<file path="src/rtl/hazard_scoreboard.sv">
// Purpose: pipeline hazard unit with load-use/branch stalls, D/E forwarding and a one-entry MD scoreboard.
// Latency: hazards/forwards are combinational; an MD op holds md_busy for MD_LAT cycles after the accepting edge.
// Backpressure: decode stalls on load-use, branch or pending-MD dependency; HAZ_PERF_EN adds saturating stall counters.
module hazard_scoreboard #(
    parameter int RW     = 5,
    parameter int MD_LAT = 32,
    parameter int CNTW   = 8
) (
    input  logic          clk,
    input  logic          reset,
    input  logic          branchD,
    input  logic          memtoregE,
    input  logic          regwriteE,
    input  logic          memtoregM,
    input  logic          regwriteM,
    input  logic          regwriteW,
    input  logic          md_startD,
    input  logic          md_startE,
    input  logic [RW-1:0] md_wregE,
    input  logic [RW-1:0] rsD,
    input  logic [RW-1:0] rtD,
    input  logic [RW-1:0] rsE,
    input  logic [RW-1:0] rtE,
    input  logic [RW-1:0] writeregE,
    input  logic [RW-1:0] writeregM,
    input  logic [RW-1:0] writeregW,
    output logic          stallF,
    output logic          stallD,
    output logic          flushE,
    output logic          forwardaD,
    output logic          forwardbD,
    output logic [1:0]    forwardaE,
    output logic [1:0]    forwardbE,
    output logic          md_busy,
    output logic          md_done,
    output logic          md_err,
    output logic [31:0]   perf_stall,
    output logic [31:0]   perf_mdstall
);

    typedef enum logic {IDLE = 1'b0, BUSY = 1'b1} mdState_t;

    localparam logic [CNTW-1:0] CNT_LOAD = CNTW'(MD_LAT - 1);

    mdState_t        state, stateNext;
    logic [CNTW-1:0] cnt, cntNext;
    logic [RW-1:0]   pendReg, pendNext;
    logic            errQ, errNext;

    logic lwStall, bsc1, bsc2, branchStall, mdStall, pendHit;

    // Load-use and branch-compare hazards; register 0 never matches.
    assign lwStall     = memtoregE && (rtE != '0) && ((rtE == rsD) || (rtE == rtD));
    assign bsc1        = regwriteE && (writeregE != '0) && ((writeregE == rsD) || (writeregE == rtD));
    assign bsc2        = memtoregM && (writeregM != '0) && ((writeregM == rsD) || (writeregM == rtD));
    assign branchStall = branchD && (bsc1 || bsc2);

    assign forwardaD = (rsD != '0) && (rsD == writeregM) && regwriteM;
    assign forwardbD = (rtD != '0) && (rtD == writeregM) && regwriteM;

    // Execute-stage forwarding: memory stage wins over writeback.
    always_comb begin
        forwardaE = 2'b00;
        forwardbE = 2'b00;
        if ((rsE != '0) && (rsE == writeregM) && regwriteM)      forwardaE = 2'b10;
        else if ((rsE != '0) && (rsE == writeregW) && regwriteW) forwardaE = 2'b01;
        if ((rtE != '0) && (rtE == writeregM) && regwriteM)      forwardbE = 2'b10;
        else if ((rtE != '0) && (rtE == writeregW) && regwriteW) forwardbE = 2'b01;
    end

    assign md_busy = (state == BUSY);
    assign md_done = md_busy && (cnt == '0);
    assign md_err  = errQ;

    // The write-first register file makes the md_done cycle safe, so only earlier busy cycles stall.
    assign pendHit = (pendReg != '0) && ((rsD == pendReg) || (rtD == pendReg));
    assign mdStall = md_busy && !md_done && (pendHit || md_startD);

    assign flushE = lwStall || branchStall || mdStall;
    assign stallD = flushE;
    assign stallF = flushE;

    // MD sequencer next-state: accept in IDLE or in the done cycle, flag issues while still counting.
    always_comb begin
        stateNext = state;
        cntNext   = cnt;
        pendNext  = pendReg;
        errNext   = errQ;
        case (state)
            IDLE: begin
                if (md_startE) begin
                    stateNext = BUSY;
                    cntNext   = CNT_LOAD;
                    pendNext  = md_wregE;
                end
            end
            BUSY: begin
                if (cnt == '0) begin
                    if (md_startE) begin
                        cntNext  = CNT_LOAD;
                        pendNext = md_wregE;
                    end else begin
                        stateNext = IDLE;
                        pendNext  = '0;
                    end
                end else begin
                    cntNext = cnt - CNTW'(1);
                    if (md_startE) errNext = 1'b1;
                end
            end
            default: stateNext = IDLE;
        endcase
    end

    // MD sequencer state; reset aborts any op in flight without a done pulse.
    always_ff @(posedge clk or negedge reset) begin
        if (!reset) begin
            state   <= IDLE;
            cnt     <= '0;
            pendReg <= '0;
            errQ    <= 1'b0;
        end else begin
            state   <= stateNext;
            cnt     <= cntNext;
            pendReg <= pendNext;
            errQ    <= errNext;
        end
    end

`ifdef HAZ_PERF_EN
    logic [31:0] perfStallQ, perfMdStallQ;

    // Saturating stall-cycle counters.
    always_ff @(posedge clk or negedge reset) begin
        if (!reset) begin
            perfStallQ   <= '0;
            perfMdStallQ <= '0;
        end else begin
            if (flushE && (perfStallQ != '1))    perfStallQ   <= perfStallQ + 32'd1;
            if (mdStall && (perfMdStallQ != '1)) perfMdStallQ <= perfMdStallQ + 32'd1;
        end
    end

    assign perf_stall   = perfStallQ;
    assign perf_mdstall = perfMdStallQ;
`else
    assign perf_stall   = '0;
    assign perf_mdstall = '0;
`endif

endmodule

</file>
<file path="config.mk">
export PLATFORM = asap7
export DESIGN_NAME = hazard_scoreboard
export DESIGN_NICKNAME = d
export VERILOG_FILES = /design/src/rtl/hazard_scoreboard.sv
export SDC_FILE = /design/constraint.sdc
export NUM_CORES = 1
export LEC_CHECK = 0
export BUFFER_PORTS_ARGS = -buffer_cell BUFx2_ASAP7_75t_R
export CAP_MARGIN = 30
export CORE_MARGIN = 1.2
export CORE_UTILIZATION = 51
export CORNER = BC
export CTS_BUF_LIST = BUFx8_ASAP7_75t_R BUFx16f_ASAP7_75t_R
export CTS_CLUSTER_DIAMETER = 10
export DETAILED_ROUTE_END_ITERATION = 8
export PLACE_DENSITY = 0.87
export SKIP_CTS_REPAIR_TIMING = 1
export SLEW_MARGIN = 30
export SYNTH_ARGS = -nofsm -noshare
export SYNTH_HDL_FRONTEND = slang
export SYNTH_SLANG_ARGS = --single-unit
</file>
<file path="constraint.sdc">
# times in ps, capacitances in fF
create_clock -name clk -period 470 [get_ports clk]
set_input_delay 47 -clock clk [delete_from_list [all_inputs] [get_ports clk]]
set_output_delay 47 -clock clk [all_outputs]
set_load 0.5 [all_outputs]
</file>
<file path="asap7_excerpts/config.mk">
# Excerpt of asap7/config.mk
# A value set with ?= is a default, which the design's own settings replace.
export DONT_USE_CELLS          = *x1p*_ASAP7* *xp*_ASAP7*
export DONT_USE_CELLS          += SDF* ICG*
export IO_PLACER_H             ?= M4
export IO_PLACER_V             ?= M5
export MIN_ROUTING_LAYER       ?= M2
export MIN_CLK_ROUTING_LAYER   ?= M4
export MAX_ROUTING_LAYER       ?= M7
</file>
<file path="asap7_excerpts/tech.lef">
# Excerpt of asap7/lef/asap7_tech_1x_201209.lef
LAYER M2
  TYPE ROUTING ;
  DIRECTION HORIZONTAL ;
  WIDTH 0.018 ;
  PITCH 0.045 0.036 ;
END M2
LAYER M3
  TYPE ROUTING ;
  DIRECTION VERTICAL ;
  PITCH 0.036 ;
  WIDTH 0.018 ;
END M3
LAYER M4
  TYPE ROUTING ;
  DIRECTION HORIZONTAL ;
  PITCH 0.048 ;
  WIDTH 0.024 ;
END M4
LAYER M5
  TYPE ROUTING ;
  DIRECTION VERTICAL ;
  PITCH 0.048 ;
  WIDTH 0.024 ;
END M5
LAYER M6
  TYPE ROUTING ;
  DIRECTION HORIZONTAL ;
  PITCH 0.064 ;
  WIDTH 0.032 ;
END M6
LAYER M7
  TYPE ROUTING ;
  DIRECTION VERTICAL ;
  PITCH 0.064 ;
  WIDTH 0.032 ;
  TYPE ROUTING ;
  DIRECTION VERTICAL ;
END M7
# Excerpt of asap7/lef/asap7sc7p5t_28_R_1x_220121a.lef
SITE asap7sc7p5t
  CLASS CORE ;
  SIZE 0.054 BY 0.270 ;
END asap7sc7p5t
</file>
<file path="asap7_excerpts/setRC.tcl">
# Excerpt of asap7/setRC.tcl
# Resistance in kohm and capacitance in fF, per um of wire. Final timing uses extracted values instead.
set_layer_rc -layer M2 -resistance 4.62311E-02 -capacitance 1.84542E-01
set_layer_rc -layer M3 -resistance 3.63251E-02 -capacitance 1.53955E-01
set_layer_rc -layer M4 -resistance 2.03083E-02 -capacitance 1.89434E-01
set_layer_rc -layer M5 -resistance 1.93005E-02 -capacitance 1.71593E-01
set_layer_rc -layer M6 -resistance 1.18619E-02 -capacitance 1.76146E-01
set_layer_rc -layer M7 -resistance 1.25311E-02 -capacitance 1.47030E-01
set_wire_rc -signal -resistance 3.23151E-02 -capacitance 1.73323E-01
set_wire_rc -clock -resistance 5.13971E-02 -capacitance 1.44549E-01
</file>
<file path="asap7_excerpts/cells.lib">
/* Parts of the Liberty data used for synthesis and timing (excerpt, values as in the source).
   Cells: for some kinds of gate, the type with the most instances after synthesis of run 1. It also
   covers part of the worst setup path after layout of run 1. Some of that path's arcs have their
   delay table, with only the index points near the path's slews and loads. Where several tables fit
   an arc's edges, the slowest sets its delay; tables that set no delay on this path are left out.
   Units and nominal conditions, the same in each file, are given once. Other cells, attributes and
   tables are omitted. */
/* asap7/lib/NLDM/asap7sc7p5t_AO_RVT_FF_nldm_211120.lib.gz */
library (asap7sc7p5t_AO_RVT_FF_nldm_211120) {
  delay_model : table_lookup;
  capacitive_load_unit (1,ff);
  leakage_power_unit : "1pW";
  time_unit : "1ps";
  voltage_unit : "1V";
  input_threshold_pct_fall : 50;
  input_threshold_pct_rise : 50;
  nom_temperature : 0;
  nom_voltage : 0.77;
  output_threshold_pct_fall : 50;
  output_threshold_pct_rise : 50;
  slew_lower_threshold_pct_fall : 10;
  slew_lower_threshold_pct_rise : 10;
  slew_upper_threshold_pct_fall : 90;
  slew_upper_threshold_pct_rise : 90;
  operating_conditions (PVT_0P77V_0C) {
    process : 1;
    temperature : 0;
    voltage : 0.77;
  }
  lu_table_template (delay_template_7x7_x1) {
    variable_1 : input_net_transition;
    variable_2 : total_output_net_capacitance;
  }
  cell (AOI21x1_ASAP7_75t_R) {
    area : 0.11664;
    pin (Y) {
      direction : output;
      function : "(!A1 * !B) + (!A2 * !B)";
      max_capacitance : 23.04;
      timing () {
        related_pin : "A1";
        timing_sense : negative_unate;
        timing_type : combinational;
        cell_fall (delay_template_7x7_x1) {
          index_1 ("10, 20, 40, 80");
          index_2 ("2.88, 5.76");
          values ( \
            "12.1756, 17.986", \
            "15.1407, 21.0177", \
            "19.315, 26.7816", \
            "24.4104, 34.1951" \
          );
        }
      }
    }
    pin (A1) {
      direction : input;
      capacitance : 1.23979;
    }
    pin (A2) {
      direction : input;
      capacitance : 1.08977;
    }
    pin (B) {
      direction : input;
      capacitance : 1.24162;
    }
  }
}
/* asap7/lib/NLDM/asap7sc7p5t_INVBUF_RVT_FF_nldm_220122.lib.gz */
library (asap7sc7p5t_INVBUF_RVT_FF_nldm_211120) {
  lu_table_template (delay_template_7x7_x1) {
    variable_1 : input_net_transition;
    variable_2 : total_output_net_capacitance;
  }
  cell (BUFx2_ASAP7_75t_R) {
    area : 0.0729;
    leakage_power () {
      value : 86.9786;
    }
    pin (Y) {
      direction : output;
      function : "A";
      max_capacitance : 92.16;
      timing () {
        related_pin : "A";
        timing_sense : positive_unate;
        timing_type : combinational;
        cell_fall (delay_template_7x7_x1) {
          index_1 ("10, 20, 40");
          index_2 ("1.44, 2.88, 5.76");
          values ( \
            "15.033, 17.2451, 21.0313", \
            "18.1586, 20.3794, 24.1683", \
            "22.9131, 25.2633, 29.1814" \
          );
        }
      }
    }
    pin (A) {
      direction : input;
      capacitance : 0.577042;
    }
  }
  cell (INVx1_ASAP7_75t_R) {
    area : 0.04374;
    leakage_power () {
      value : 32.6162;
    }
    pin (Y) {
      direction : output;
      function : "!A";
      max_capacitance : 46.08;
    }
    pin (A) {
      direction : input;
      capacitance : 0.683716;
    }
  }
}
/* asap7/lib/NLDM/asap7sc7p5t_OA_RVT_FF_nldm_211120.lib.gz */
library (asap7sc7p5t_OA_RVT_FF_nldm_211120) {
  lu_table_template (delay_template_7x7_x1) {
    variable_1 : input_net_transition;
    variable_2 : total_output_net_capacitance;
  }
  cell (OA21x2_ASAP7_75t_R) {
    area : 0.10206;
    pin (Y) {
      direction : output;
      function : "(A1 * B) + (A2 * B)";
      max_capacitance : 92.16;
      timing () {
        related_pin : "B";
        timing_sense : positive_unate;
        timing_type : combinational;
        when : "(A1 * A2)";
        cell_fall (delay_template_7x7_x1) {
          index_1 ("20, 40");
          index_2 ("1.44, 2.88");
          values ( \
            "17.1927, 19.2881", \
            "21.7549, 23.9414" \
          );
        }
      }
    }
    pin (A1) {
      direction : input;
      capacitance : 0.618357;
    }
    pin (A2) {
      direction : input;
      capacitance : 0.64849;
    }
    pin (B) {
      direction : input;
      capacitance : 0.636321;
    }
  }
}
/* asap7/lib/NLDM/asap7sc7p5t_SIMPLE_RVT_FF_nldm_211120.lib.gz */
library (asap7sc7p5t_SIMPLE_RVT_FF_nldm_250407) {
  lu_table_template (delay_template_7x7) {
    variable_1 : input_net_transition;
    variable_2 : total_output_net_capacitance;
  }
  cell (AND5x2_ASAP7_75t_R) {
    area : 0.2916;
    pin (Y) {
      direction : output;
      function : "(A * B * C * D * E)";
      max_capacitance : 368.64;
      timing () {
        related_pin : "B";
        timing_sense : positive_unate;
        timing_type : combinational;
        cell_rise (delay_template_7x7) {
          index_1 ("40, 80, 160");
          index_2 ("5.76, 11.52");
          values ( \
            "39.056, 48.2331", \
            "43.8366, 53.1289", \
            "50.2132, 59.4996" \
          );
        }
      }
    }
    pin (A) {
      direction : input;
      capacitance : 1.08663;
    }
    pin (B) {
      direction : input;
      capacitance : 1.0386;
    }
    pin (C) {
      direction : input;
      capacitance : 1.07039;
    }
    pin (D) {
      direction : input;
      capacitance : 1.03709;
    }
    pin (E) {
      direction : input;
      capacitance : 1.02537;
    }
  }
  cell (OR3x1_ASAP7_75t_R) {
    area : 0.08748;
    pin (Y) {
      direction : output;
      function : "(A) + (B) + (C)";
      max_capacitance : 46.08;
      timing () {
        related_pin : "B";
        timing_sense : positive_unate;
        timing_type : combinational;
        cell_fall (delay_template_7x7) {
          index_1 ("5, 10");
          index_2 ("1.44, 2.88");
          values ( \
            "21.7814, 26.0397", \
            "22.8326, 27.0857" \
          );
        }
      }
    }
    pin (A) {
      direction : input;
      capacitance : 0.653695;
    }
    pin (B) {
      direction : input;
      capacitance : 0.613187;
    }
    pin (C) {
      direction : input;
      capacitance : 0.646268;
    }
  }
  cell (XNOR2x2_ASAP7_75t_R) {
    area : 0.16038;
    cell_leakage_power : 154.365;
    leakage_power () {
      value : 154.365;
    }
    pin (Y) {
      direction : output;
      function : "(A * B) + (!A * !B)";
      max_capacitance : 92.16;
    }
    pin (A) {
      direction : input;
      capacitance : 1.08224;
    }
    pin (B) {
      direction : input;
      capacitance : 1.01434;
    }
  }
}
/* asap7/lib/NLDM/asap7sc7p5t_SEQ_RVT_FF_nldm_220123.lib */
library (asap7sc7p5t_SEQ_RVT_FF_nldm_220123) {
  lu_table_template (delay_template_7x7) {
    variable_1 : input_net_transition;
    variable_2 : total_output_net_capacitance;
  }
  cell (DFFASRHQNx1_ASAP7_75t_R) {
    area : 0.37908;
    leakage_power () {
      value : 190.671;
    }
    pin (QN) {
      direction : output;
      function : "IQN";
      max_capacitance : 46.08;
      timing () {
        related_pin : "CLK";
        timing_sense : non_unate;
        timing_type : rising_edge;
        cell_rise (delay_template_7x7) {
          index_1 ("5, 10, 20");
          index_2 ("2.88, 5.76, 11.52");
          values ( \
            "46.3054, 55.9834, 72.4464", \
            "47.8334, 57.5094, 74.0094", \
            "50.5411, 60.2201, 76.7139" \
          );
        }
      }
    }
    pin (CLK) {
      direction : input;
      capacitance : 0.503152;
    }
    pin (D) {
      direction : input;
      capacitance : 0.623429;
    }
    pin (RESETN) {
      direction : input;
      capacitance : 0.802909;
    }
    pin (SETN) {
      direction : input;
      capacitance : 1.16446;
    }
    ff (IQN,IQNN) {
      clear : "!SETN";
      clocked_on : "CLK";
      next_state : "!D";
      preset : "!RESETN";
    }
  }
}
</file>
# ---- Use of the excerpt's cells after synthesis of run 1
# cell n total_area_um2
set synth_cell_usage {}
lappend synth_cell_usage {BUFx2 66 4.811}
lappend synth_cell_usage {XNOR2x2 60 9.623}
lappend synth_cell_usage {DFFASRHQNx1 15 5.686}
lappend synth_cell_usage {INVx1 15 0.656}
lappend synth_cell_usage {AOI21x1 5 0.583}
lappend synth_cell_usage {OA21x2 5 0.510}
lappend synth_cell_usage {AND5x2 1 0.292}
lappend synth_cell_usage {OR3x1 1 0.087}
lappend synth_cell_usage {{types not in the excerpt (24)} 63 7.013}
lappend synth_cell_usage {total 231 29.262}

# ---- Slew, load and delay along the final worst setup path of run 1
# Extracted parasitics: loads include the wires, and delays are computed at the effective capacitance, not at the whole load.
dict set report layout_launch {
  kind {register to output}
  launch_clk_at_ps 32.7
}
# cell pins edges wire_delay_in_ps input_transition_ps load_cap_fF cell_delay_ps
set layout_path_arcs {}
lappend layout_path_arcs {DFFASRHQNx1 {CLK to QN} {rise to rise} 0.0 9.7 7.64 62.6}
lappend layout_path_arcs {AND5x2 {B to Y} {rise to rise} 0.6 56.1 6.55 41.7}
lappend layout_path_arcs {AOI21x1 {A1 to Y} {rise to fall} 1.2 29.1 4.68 21.0}
lappend layout_path_arcs {OA21x2 {B to Y} {fall to fall} 0.5 32.0 0.94 19.2}
lappend layout_path_arcs {OR3x1 {B to Y} {fall to fall} 0.1 6.8 2.08 24.0}
lappend layout_path_arcs {BUFx2 {A to Y} {fall to fall} 0.2 15.7 0.71 15.7}
dict set report layout_capture {
  arrival_time_ps 219.4
  required_time_ps 423.0
  setup_slack_ps 203.6
}

==> results.md, run 1 <==
- Synth-to-Final Area Change: 15.8%
- Maximum Capacitance Violations: 0
- Fmax: 3750 MHz
- Fraction of registers with async set/reset: 1.00
- Initial core utilization: 0.535
- Placed cells: 353
- Vias in the first global route: 2,087
- Reg2Reg Depth: 6
- Delay of the slowest critical-path stage: 63 ps
- Vias/cell: 5.91
- Final #Nets: 354
- Leakage power: 21.2 nW
- Post-Syn Area: 29.3 um2
- DIE HEIGHT: 9.97 um
- Detail Route Antenna Nets: 0
- Overall routing resource usage: 0.0743
- Final setup viols: 0
- Core region area: 54.7 um2
- Critical path cell sequence: AND5x2, AOI21x1, OA21x2, OR3x1, BUFx2
- Worst r2r dst: cnt[2]
- ANT cells: 0
- Nature of the critical path startpoint: flop
- Slowest cell on the critical path: DFFASRHQNx1
- Clk pin slew, worst setup/hold paths: 10 ps
- Pwr/cell area: 3980 mW/mm2
- Fin Hold WS: 18.2 ps
- Share of the synthesized area in the top cell type: 0.329
- Slew headroom: 0.825
- Synthesized flop and latch total: 15
- TNS Setup: 0 ps
- Overflow after GRT: 0
- First-pass GRT wire length: 950 um
- Top_reg_cell synth: DFFASRHQNx1
- Min Tclk post-route: 266 ps
- Commonest non-fill, non-tap cell in the layout: TIELOx1
- Worst Max-Slew Pin Slew: 56.1 ps
- Yosys cell types: 32
- Post-Route WL: 613 um
- Root Driver: BUFx8
- Clk buf depth: 2
- TritonCTS clock tree: built
- Detail Placement HPWL: 535 um
- Pin count of the biggest net entering global routing: 16
- Synth warn: 1
- Filler cell count: 298
- Full die area: 99.5 um2
- Hold Vio Cnt, Final: 0
- Initial DRC Count: 65
- WS Path Type: reg -> out
- Post-synthesis compound-gate area fraction: 0.112
- Clk sinks: 15
- # H-tree levels: 1
- Boundary Pins: 126
- Status: finished clean
- Seq/Total Area, Yosys: 0.194
- RR Startpoint: cnt[0]
- HP Class: in -> async
- Adder-cell share of the synthesized area: 0
- Vias: 2,111
- Fraction of layout cells with a size suffix above 1: 0.469
- Worst-Skew Late Latency: 33 ps
- Nature of the critical path endpoint: primary output
- Fin util: 0.619
- Mapped Cells: 231
- Leading area contributor after synthesis: XNOR2x2
- Skew final: 1.15 ps
- RSZ-0062 raised after global routing: false
- Max Fanout on Critical Path: 8
- CP top delay family: simple AND/OR/NAND/NOR gates
- CTS buffer count: 3
- Initial DRT Pass Iterations: 2
- Worst EP required: 423 ps
- Rows: 27
- Most frequent cells in the layout: TIELOx1 (64), BUFx2 (61), XNOR2x2 (60)
- Buf/Inv on CP: 1
- Post-Syn Area per Cell: 0.127 um2
- Xor/xnor cell area share of the yosys netlist: 0.340
- Post-route DRC: 0
- VDD IR max: 1.12 mV
- Die width: 9.97 um
- Final std cells w/o fill: 357
- Largest family of logic cells by synthesized area: XOR/XNOR gates
- Simple-gate share of the synthesized area: 0.143
- R2R setup slack: 261 ps
- Top post-synthesis cells by area: XNOR2x2 (33%), DFFASRHQNx1 (19%), BUFx2 (16%)
- Arr. time, crit path: 219 ps
- Drt wl/cell: 1.72 um
- Fin crit share: 0.567
- GP Congestion: 0.532
- Fin. max-slew vios: 0
- Number of port buffers: 61
==> power by group <==
part	switching, mW	total [mW]	internal, mW	leakage [nW]
logic	0.0218	0.0567	0.0349	19.0
clock network	0.0156	0.0450	0.0293	0.473
registers	0.00000000000000000421	0.0333	0.0333	1.72
==> cells by family (layout without fill, tap and decap cells) <==
family,count (synthesis),count (layout)
XOR/XNOR,62,62
AO/OA/AOI/OAI,29,29
other,2,79
flip-flops,15,15
AND/OR/NAND/NOR,37,37
buffers and inverters,86,81
==> worst register-to-register path: cells and delay by family (launching register included) <==
kind / cells / stage delay, ps
AOI/OAI and AO/OA: 3 / 65
DFF: 1 / 62
buffers and inverters: 1 / 7
and+or+nand+nor: 2 / 62
==> sequential cells by signal, summed over array words and instances (netlist names) <==
signal / flops
md_busy: 1
cnt: 8
md_err: 1
pendReg: 5
==> Yosys cell counts, types with 2 or more instances <==
cell type and instances:
XOR2x2 2, AND4x1 6, OA211x2 3, BUFx2 66, INVx1 15, XNOR2x2 60, AO32x1 5, AOI21x1 5
NAND2x1 2, OA21x2 5, OAI22x1 2, AND5x1 9, DFFASRHQNx1 15, BUFx6f 2, OR5x1 8, AO21x1 5
AND3x1 6
==> layer usage <==
metal,GRT usage,vias to the layer above,wire length [um]
M4,0.0253,71,82
M2,0.149,1055,195
M6,0,0,0
M3,0.145,193,273
M7,0,-,0
M5,0.0437,0,61
M1,-,792,-
==> per-stage QoR <==
| step | cell area (um2) | power (mW) | worst slack [ps] |
|---|---|---|---|
| CTS | 33.9 | 0.135 | 206 |
| global route | 33.9 | 0.140 | 198 |
| detailed placement | 33.3 | 0.0901 | 234 |
| finish | 33.9 | 0.135 | 204 |
| floorplan | 32.6 | 0.0818 | 261 |
| global placement | 33.3 | 0.0896 | 235 |
==> worst max-delay path by stage <==
stage	start	endpoint	slack, ps	cells past startpoint
finish	cnt[0]	stallD	204	5
global route	cnt[0]	stallD	198	5
CTS	cnt[0]	stallD	206	5
detailed placement	writeregM[3]	stallD	234	7
global placement	rtD[3]	stallD	235	7
floorplan	rtD[3]	stallD	261	6
==> area by class of cell <==
| class | instances | area, um2 | area share |
|---|---|---|---|
| Clock inverter | 1 | 0.0437 | 0.00129 |
| Inverter | 16 | 0.773 | 0.0228 |
| Multi-Input combinational cell | 128 | 17.4 | 0.513 |
| Clock buffer | 3 | 0.525 | 0.0155 |
| Sequential cell | 15 | 5.69 | 0.168 |
| Tap cell | 54 | 1.57 | 0.0465 |
| Tie cell | 79 | 3.46 | 0.102 |
| Timing Repair Buffer | 61 | 4.45 | 0.131 |
(Power assumes the default switching activity.)
==> run 2: changes to the inputs <==
ABC_AREA = 1   (was not set)
CORE_UTILIZATION = 44   (was 51)
PLACE_DENSITY = 0.77   (was 0.87)
clock period = 230 ps   (was 470 ps; I/O delays follow)
==> run 2 against run 1 <==
  * Worst hold slack worse by 12 ps
  * Routed wire length grew 10%
  * Global-route usage down 0.86 points
  * Count of clock-buffer cells in the layout is the same
  * Area after synthesis is 11% higher
  * Via count rose by 12%
  * Largest power group unchanged
  * Critical path type unchanged
  * Design area rose by 14%
  * Clock power grew 110%
  * Flip-flop and latch count unchanged
  * Core utilization is 7.7 points lower
  * Clock skew barely moved
==> results.md, run 2 <==
- RSZ-0062 raised after global routing: true
- Boundary Pins: 126
- TNS Setup: 0 ps
- Commonest non-fill, non-tap cell in the layout: TIELOx1
- Arr. time, crit path: 199 ps
- Fin util: 0.542
- Fin. max-slew vios: 0
- Mapped Cells: 269
- Min Tclk post-route: 222 ps
- Fmax: 4500 MHz
- Vias in the first global route: 2,236
- Core region area: 71.4 um2
- Vias: 2,367
- Leading area contributor after synthesis: DFFASRHQNx1
- Rows: 31
- M4 wire length: 80 um
- Overall routing resource usage: 0.0657
- Top Registers: cnt: 8 flops, pendReg: 5 flops
- Share of the synthesized area in the top cell type: 0.175
- Post-route DRC: 0
- Post-Syn Area: 32.6 um2
- Overflow after GRT: 0
- Synth warn: 1
- Status: finished clean
- Filler cell count: 416
- Pwr/cell area: 17,800 mW/mm2
- Post-Route WL: 675 um
- Yosys cell types: 31
- Synth-to-Final Area Change: 18.9%
- Root Driver: BUFx8
- Fraction of registers with async set/reset: 1.00
- Die width: 11.0 um
- Post-Syn Area per Cell: 0.121 um2
- Detail Placement HPWL: 581 um
- GP Congestion: 0.546
- VDD IR max: 4.77 mV
- Clk buf depth: 2
- Skew final: 1.11 ps
- Setup ws final: 7.76 ps
- Top_reg_cell synth: DFFASRHQNx1
- WS Path Type: reg -> out
- First-pass GRT wire length: 1.06 mm
- Placed instance area: 37.1 um2
- Slowest cell on the critical path: DFFASRHQNx1
- Final setup viols: 0
- CTS buffer count: 3
- Clk sinks: 15
- Top post-synthesis cells by area: DFFASRHQNx1 (17%), BUFx2 (16%), XOR2x2 (15%)
- Max Fanout on Critical Path: 4
- Seq/Total Area, Yosys: 0.175
- Critical path cell sequence: AND3x4, NAND3x2, NOR2x2, AOI21x1, OAI21x1, NAND3x1, BUFx2
- Synthesized flop and latch total: 15
- Worst-Skew Late Latency: 33 ps
- # H-tree levels: 1
- Worst EP required: 207 ps
- Initial DRT Pass Iterations: 2
- HP Class: in -> async
- ANT cells: 0
- Final #Nets: 403
- Hold Vio Cnt, Final: 0
- Most common cell in the synthesized netlist: BUFx2
- Fraction of layout cells with a size suffix above 1: 0.418
- Pin count of the biggest net entering global routing: 16
- Pre-CTS setup slack: 29.3 ps
- Max reg flops: 8
- Detail Route Antenna Nets: 0
- Initial core utilization: 0.456
- Number of port buffers: 61
- Fin crit share: 0.966
- TritonCTS clock tree: built
- Worst Max-Slew Pin Slew: 57.9 ps
- Reg area: 5.69 um2
- Synth cell count leaders: BUFx2 (71), XOR2x2 (31), XNOR2x2 (24)
- Most frequent cells in the layout: TIELOx1 (64), BUFx2 (62), XOR2x2 (31)
- Total Power: 688 uW
- Finished Cell Area: 38.7 um2
- Nature of the critical path startpoint: flop
- Clk pin slew, worst setup/hold paths: 10 ps
- Full die area: 121 um2
- Nature of the critical path endpoint: primary output
- Delay of the slowest critical-path stage: 47 ps
- Initial DRC Count: 34
- M3 wire len: 293 um
- Leakage power: 22.4 nW
- M2 Routed Length: 250 um
- Slew headroom: 0.819
- Vias/cell: 5.72
- Multi-input logic area: 20.9 um2
- Maximum Capacitance Violations: 0
- Biggest register: cnt
- DIE HEIGHT: 11.0 um
- Drt wl/cell: 1.63 um
==> run 2: path summary, 6_finish.rpt <==
path                           start         end  slack [ps]  cells past startpoint
max                           cnt[0]      stallF           8                      7
min                            reset      cnt[5]           6                      2
max reg2reg                   cnt[0]  pendReg[4]          25                      8
min reg2reg                   cnt[7]      cnt[6]          42                      1
max in group asynchronous      reset  pendReg[1]         213                      2
min in group clk           md_startE      cnt[7]          15                      2
==> run 2: metal layers <==
metal  vias up  part of all wire  track usage
M6           0                 0            0
M1         900                 -            -
M7           -                 0            0
M2        1198              0.37        0.150
M5           0             0.074       0.0249
M3         205              0.43        0.124
M4          64              0.12       0.0224
==> run 2: logic make-up after synthesis <==
group,count (synthesis),synth area share
AOI/OAI and AO/OA,36,0.140
DFF,15,0.175
buffers and inverters,89,0.184
other,2,0.00269
and+or+nand+nor,72,0.228
xor gates and xnor gates,55,0.271
==> run 2: worst max-delay path, delay by kind of cell (launching register included) <==
family | cells | cell delay [ps]
AND/OR/NAND/NOR | 4 | 73
flip-flops | 1 | 47
AO/OA/AOI/OAI | 2 | 28
buffers and inverters | 1 | 17
==> run 2: metrics by stage <==
stage                     hold WS (ps)  cells
final                             6.25    414
after global routing              7.18    414
after CTS                        -4.34    403
after detailed placement          28.7    399
after global placement            27.7    399
after floorplan                   6.10    346
==> run 2: where the power goes <==
part           total (mW)  switching, mW  leakage [nW]  internal [mW]
clock network      0.0932         0.0332         0.473         0.0600
logic               0.392          0.167          20.2          0.225
registers           0.203         0.0548          1.73          0.148
total               0.688          0.255          22.4          0.434
==> run 2: layout make-up <==
type / count / share of cell area
timing repair buffer: 73 / 0.142
clock inverter: 1 / 0.00113
inverter: 18 / 0.0207
tap: 62 / 0.0467
clock buffer: 3 / 0.0136
sequential: 15 / 0.147
tie: 79 / 0.0893
multi-input combinational: 163 / 0.540
==> run 3: changes to the inputs <==
ABC_AREA = not set   (was 1)
CORE_UTILIZATION = 43   (was 44)
PLACE_DENSITY = 0.78   (was 0.77)
RECOVER_POWER = 50   (was not set)
clock period = 200 ps   (was 230 ps; I/O delays follow)
==> run 3 against run 2 <==
  * The run now ends with setup timing unresolved
  * Setup slack got worse by 29 ps
  * Global-route usage rose by 0.30 points
  * Largest cell class unchanged
  * Largest power group unchanged
  * Highest routed layer unchanged
  * Register-to-register slack got worse by 14 ps
  * Flip-flop and latch count did not move
  * Critical path type unchanged
  * Combinational power fell by 66%
  * Sequential power fell by 62%
  * First-iteration DRC count rose by 5.9%
  * Clock power rose by 16%
  * Design area fell by 11%
==> results.md, run 3 (synthesized netlist as in run 1, its figures left out) <==
- Slowest cell on the critical path: DFFASRHQNx1
- Combinational share of power: 0.419
- Max reg flops: 8
- Overflow after GRT: 0
- Commonest non-fill, non-tap cell in the layout: TIELOx1
- Fin. max-slew vios: 0
- Filler cell count: 363
- CP Launch Point: pendReg[1]
- DIE HEIGHT: 10.6 um
- Number of port buffers: 61
- Top Registers: cnt: 8 flops, pendReg: 5 flops
- Detail Placement HPWL: 574 um
- Pwr/cell area: 9270 mW/mm2
- Drt wl/cell: 1.77 um
- Net load switching power: 91.3 uW
- Final #Nets: 363
- Post-Route WL: 655 um
- Min Tclk post-route: 221 ps
- Nature of the critical path startpoint: flop
- Initial core utilization: 0.458
- Maximum Capacitance Violations: 0
- VDD IR max: 3.04 mV
- Overall routing resource usage: 0.0687
- Placed cells: 364
- Fin util: 0.542
- Setup ws final: -20.8 ps
- Total Power: 321 uW
- Biggest register: cnt
- CP top delay family: flip-flops
- TritonCTS clock tree: built
- # H-tree levels: 1
- Internal: 230 uW
- GP Congestion: 0.542
- Reg area: 5.69 um2
- Worst EP required: 180 ps
- Max Fanout on Critical Path: 4
- Clk network pwr share: 0.338
- Worst-Skew Late Latency: 33 ps
- Arr. time, crit path: 201 ps
- CTS buffer count: 3
- Hold Vio Cnt, Final: 0
- Clk sinks: 15
- ANT cells: 0
- Fin crit share: 1.10
- Initial DRC Count: 36
- Synth-to-Final Area Change: 18.2%
- Delay of the slowest critical-path stage: 51 ps
- Fraction of layout cells with a size suffix above 1: 0.481
- HP Class: in -> reg
- Die width: 10.6 um
- M4 wire length: 71 um
- Sw Share: 0.284
- Full die area: 113 um2
- Skew final: 1.44 ps
- Buf/Inv on CP: 1
- Detail Route Antenna Nets: 0
- Post-route DRC: 0
- WS Path Type: reg -> out
- Clk pin slew, worst setup/hold paths: 10 ps
- Initial DRT Pass Iterations: 2
- Slew headroom: 0.846
- M2 Routed Length: 209 um
- Sequential share of power: 0.243
- Pin count of the biggest net entering global routing: 16
- Clk buf depth: 2
- Multi-input logic area: 17.2 um2
- Nature of the critical path endpoint: primary output
- Failing checks: setup timing
- Critical path cell sequence: XNOR2x2, OR5x1, AOI21x1, OA21x2, OR3x1, BUFx2
- Fmax: 4530 MHz
- Most frequent cells in the layout: TIELOx1 (64), BUFx2 (62), XNOR2x2 (60)
- Vias/cell: 5.82
- Vias: 2,152
- Final setup viols: 3
- First-pass GRT wire length: 999 um
- Hold Startpoint: md_wregE[4]
- RR Startpoint: cnt[4]
- Leakage power: 22.2 nW
- Worst Max-Slew Pin Slew: 49.2 ps
- Root Driver: BUFx8
- Rows: 29
- M3 wire len: 303 um
- RSZ-0062 raised after global routing: true
- Boundary Pins: 126
- Status: complete, but fails checks
- Vias in the first global route: 2,191
- Core region area: 63.8 um2
- Pre-CTS setup slack: 12.1 ps
- Final std cells w/o fill: 370
==> run 3: per-layer routing <==
| metal | vias up | share of wire | global-route usage |
|---|---|---|---|
| M7 | - | 0 | 0 |
| M6 | 0 | 0 | 0 |
| M5 | 0 | 0.11 | 0.0409 |
| M4 | 78 | 0.11 | 0.0212 |
| M3 | 178 | 0.46 | 0.142 |
| M2 | 1086 | 0.32 | 0.131 |
| M1 | 810 | - | - |
==> run 3: through the flow <==
| step | TNS [ps] | cell area [um2] | hold slack [ps] |
|---|---|---|---|
| after detailed placement | 0 | 34.0 | 25.2 |
| after CTS | -70.7 | 34.6 | -7.76 |
| after floorplan | 0 | 32.6 | 3.10 |
| after global routing | -84.2 | 34.6 | 1.80 |
| final | -62.3 | 34.6 | 1.98 |
| after global placement | 0 | 34.0 | 25.7 |
==> run 3: area by class of cell <==
cell class,count,area share
clock inverter,1,0.00126
tap,58,0.0489
tie,79,0.0999
multi-input combinational,128,0.497
clock buffer,3,0.0152
timing repair buffer,70,0.151
inverter,16,0.0223
sequential,15,0.164
==> run 3: final timing paths <==
kind | endpoint | slack [ps] | cells past startpoint
max in group asynchronous | pendReg[4] | 187 | 2
worst max register to register | cnt[2] | 11 | 6
worst max-delay path | stallF | -21 | 6
worst min-delay path | pendReg[4] | 2 | 2
worst min register to register | cnt[6] | 45 | 1
min in group asynchronous | md_err | 2 | 2
==> run 3: power by group through the flow <==
stage          sequential [mW]  clock [mW]  combinational, mW
6_report                0.0781       0.108              0.134
5_1_grt                 0.0781       0.112              0.141
3_5_place_dp            0.0797           0              0.132
4_1_cts                 0.0781       0.108              0.132
3_3_place_gp            0.0797           0              0.131
2_1_floorplan           0.0798           0              0.112
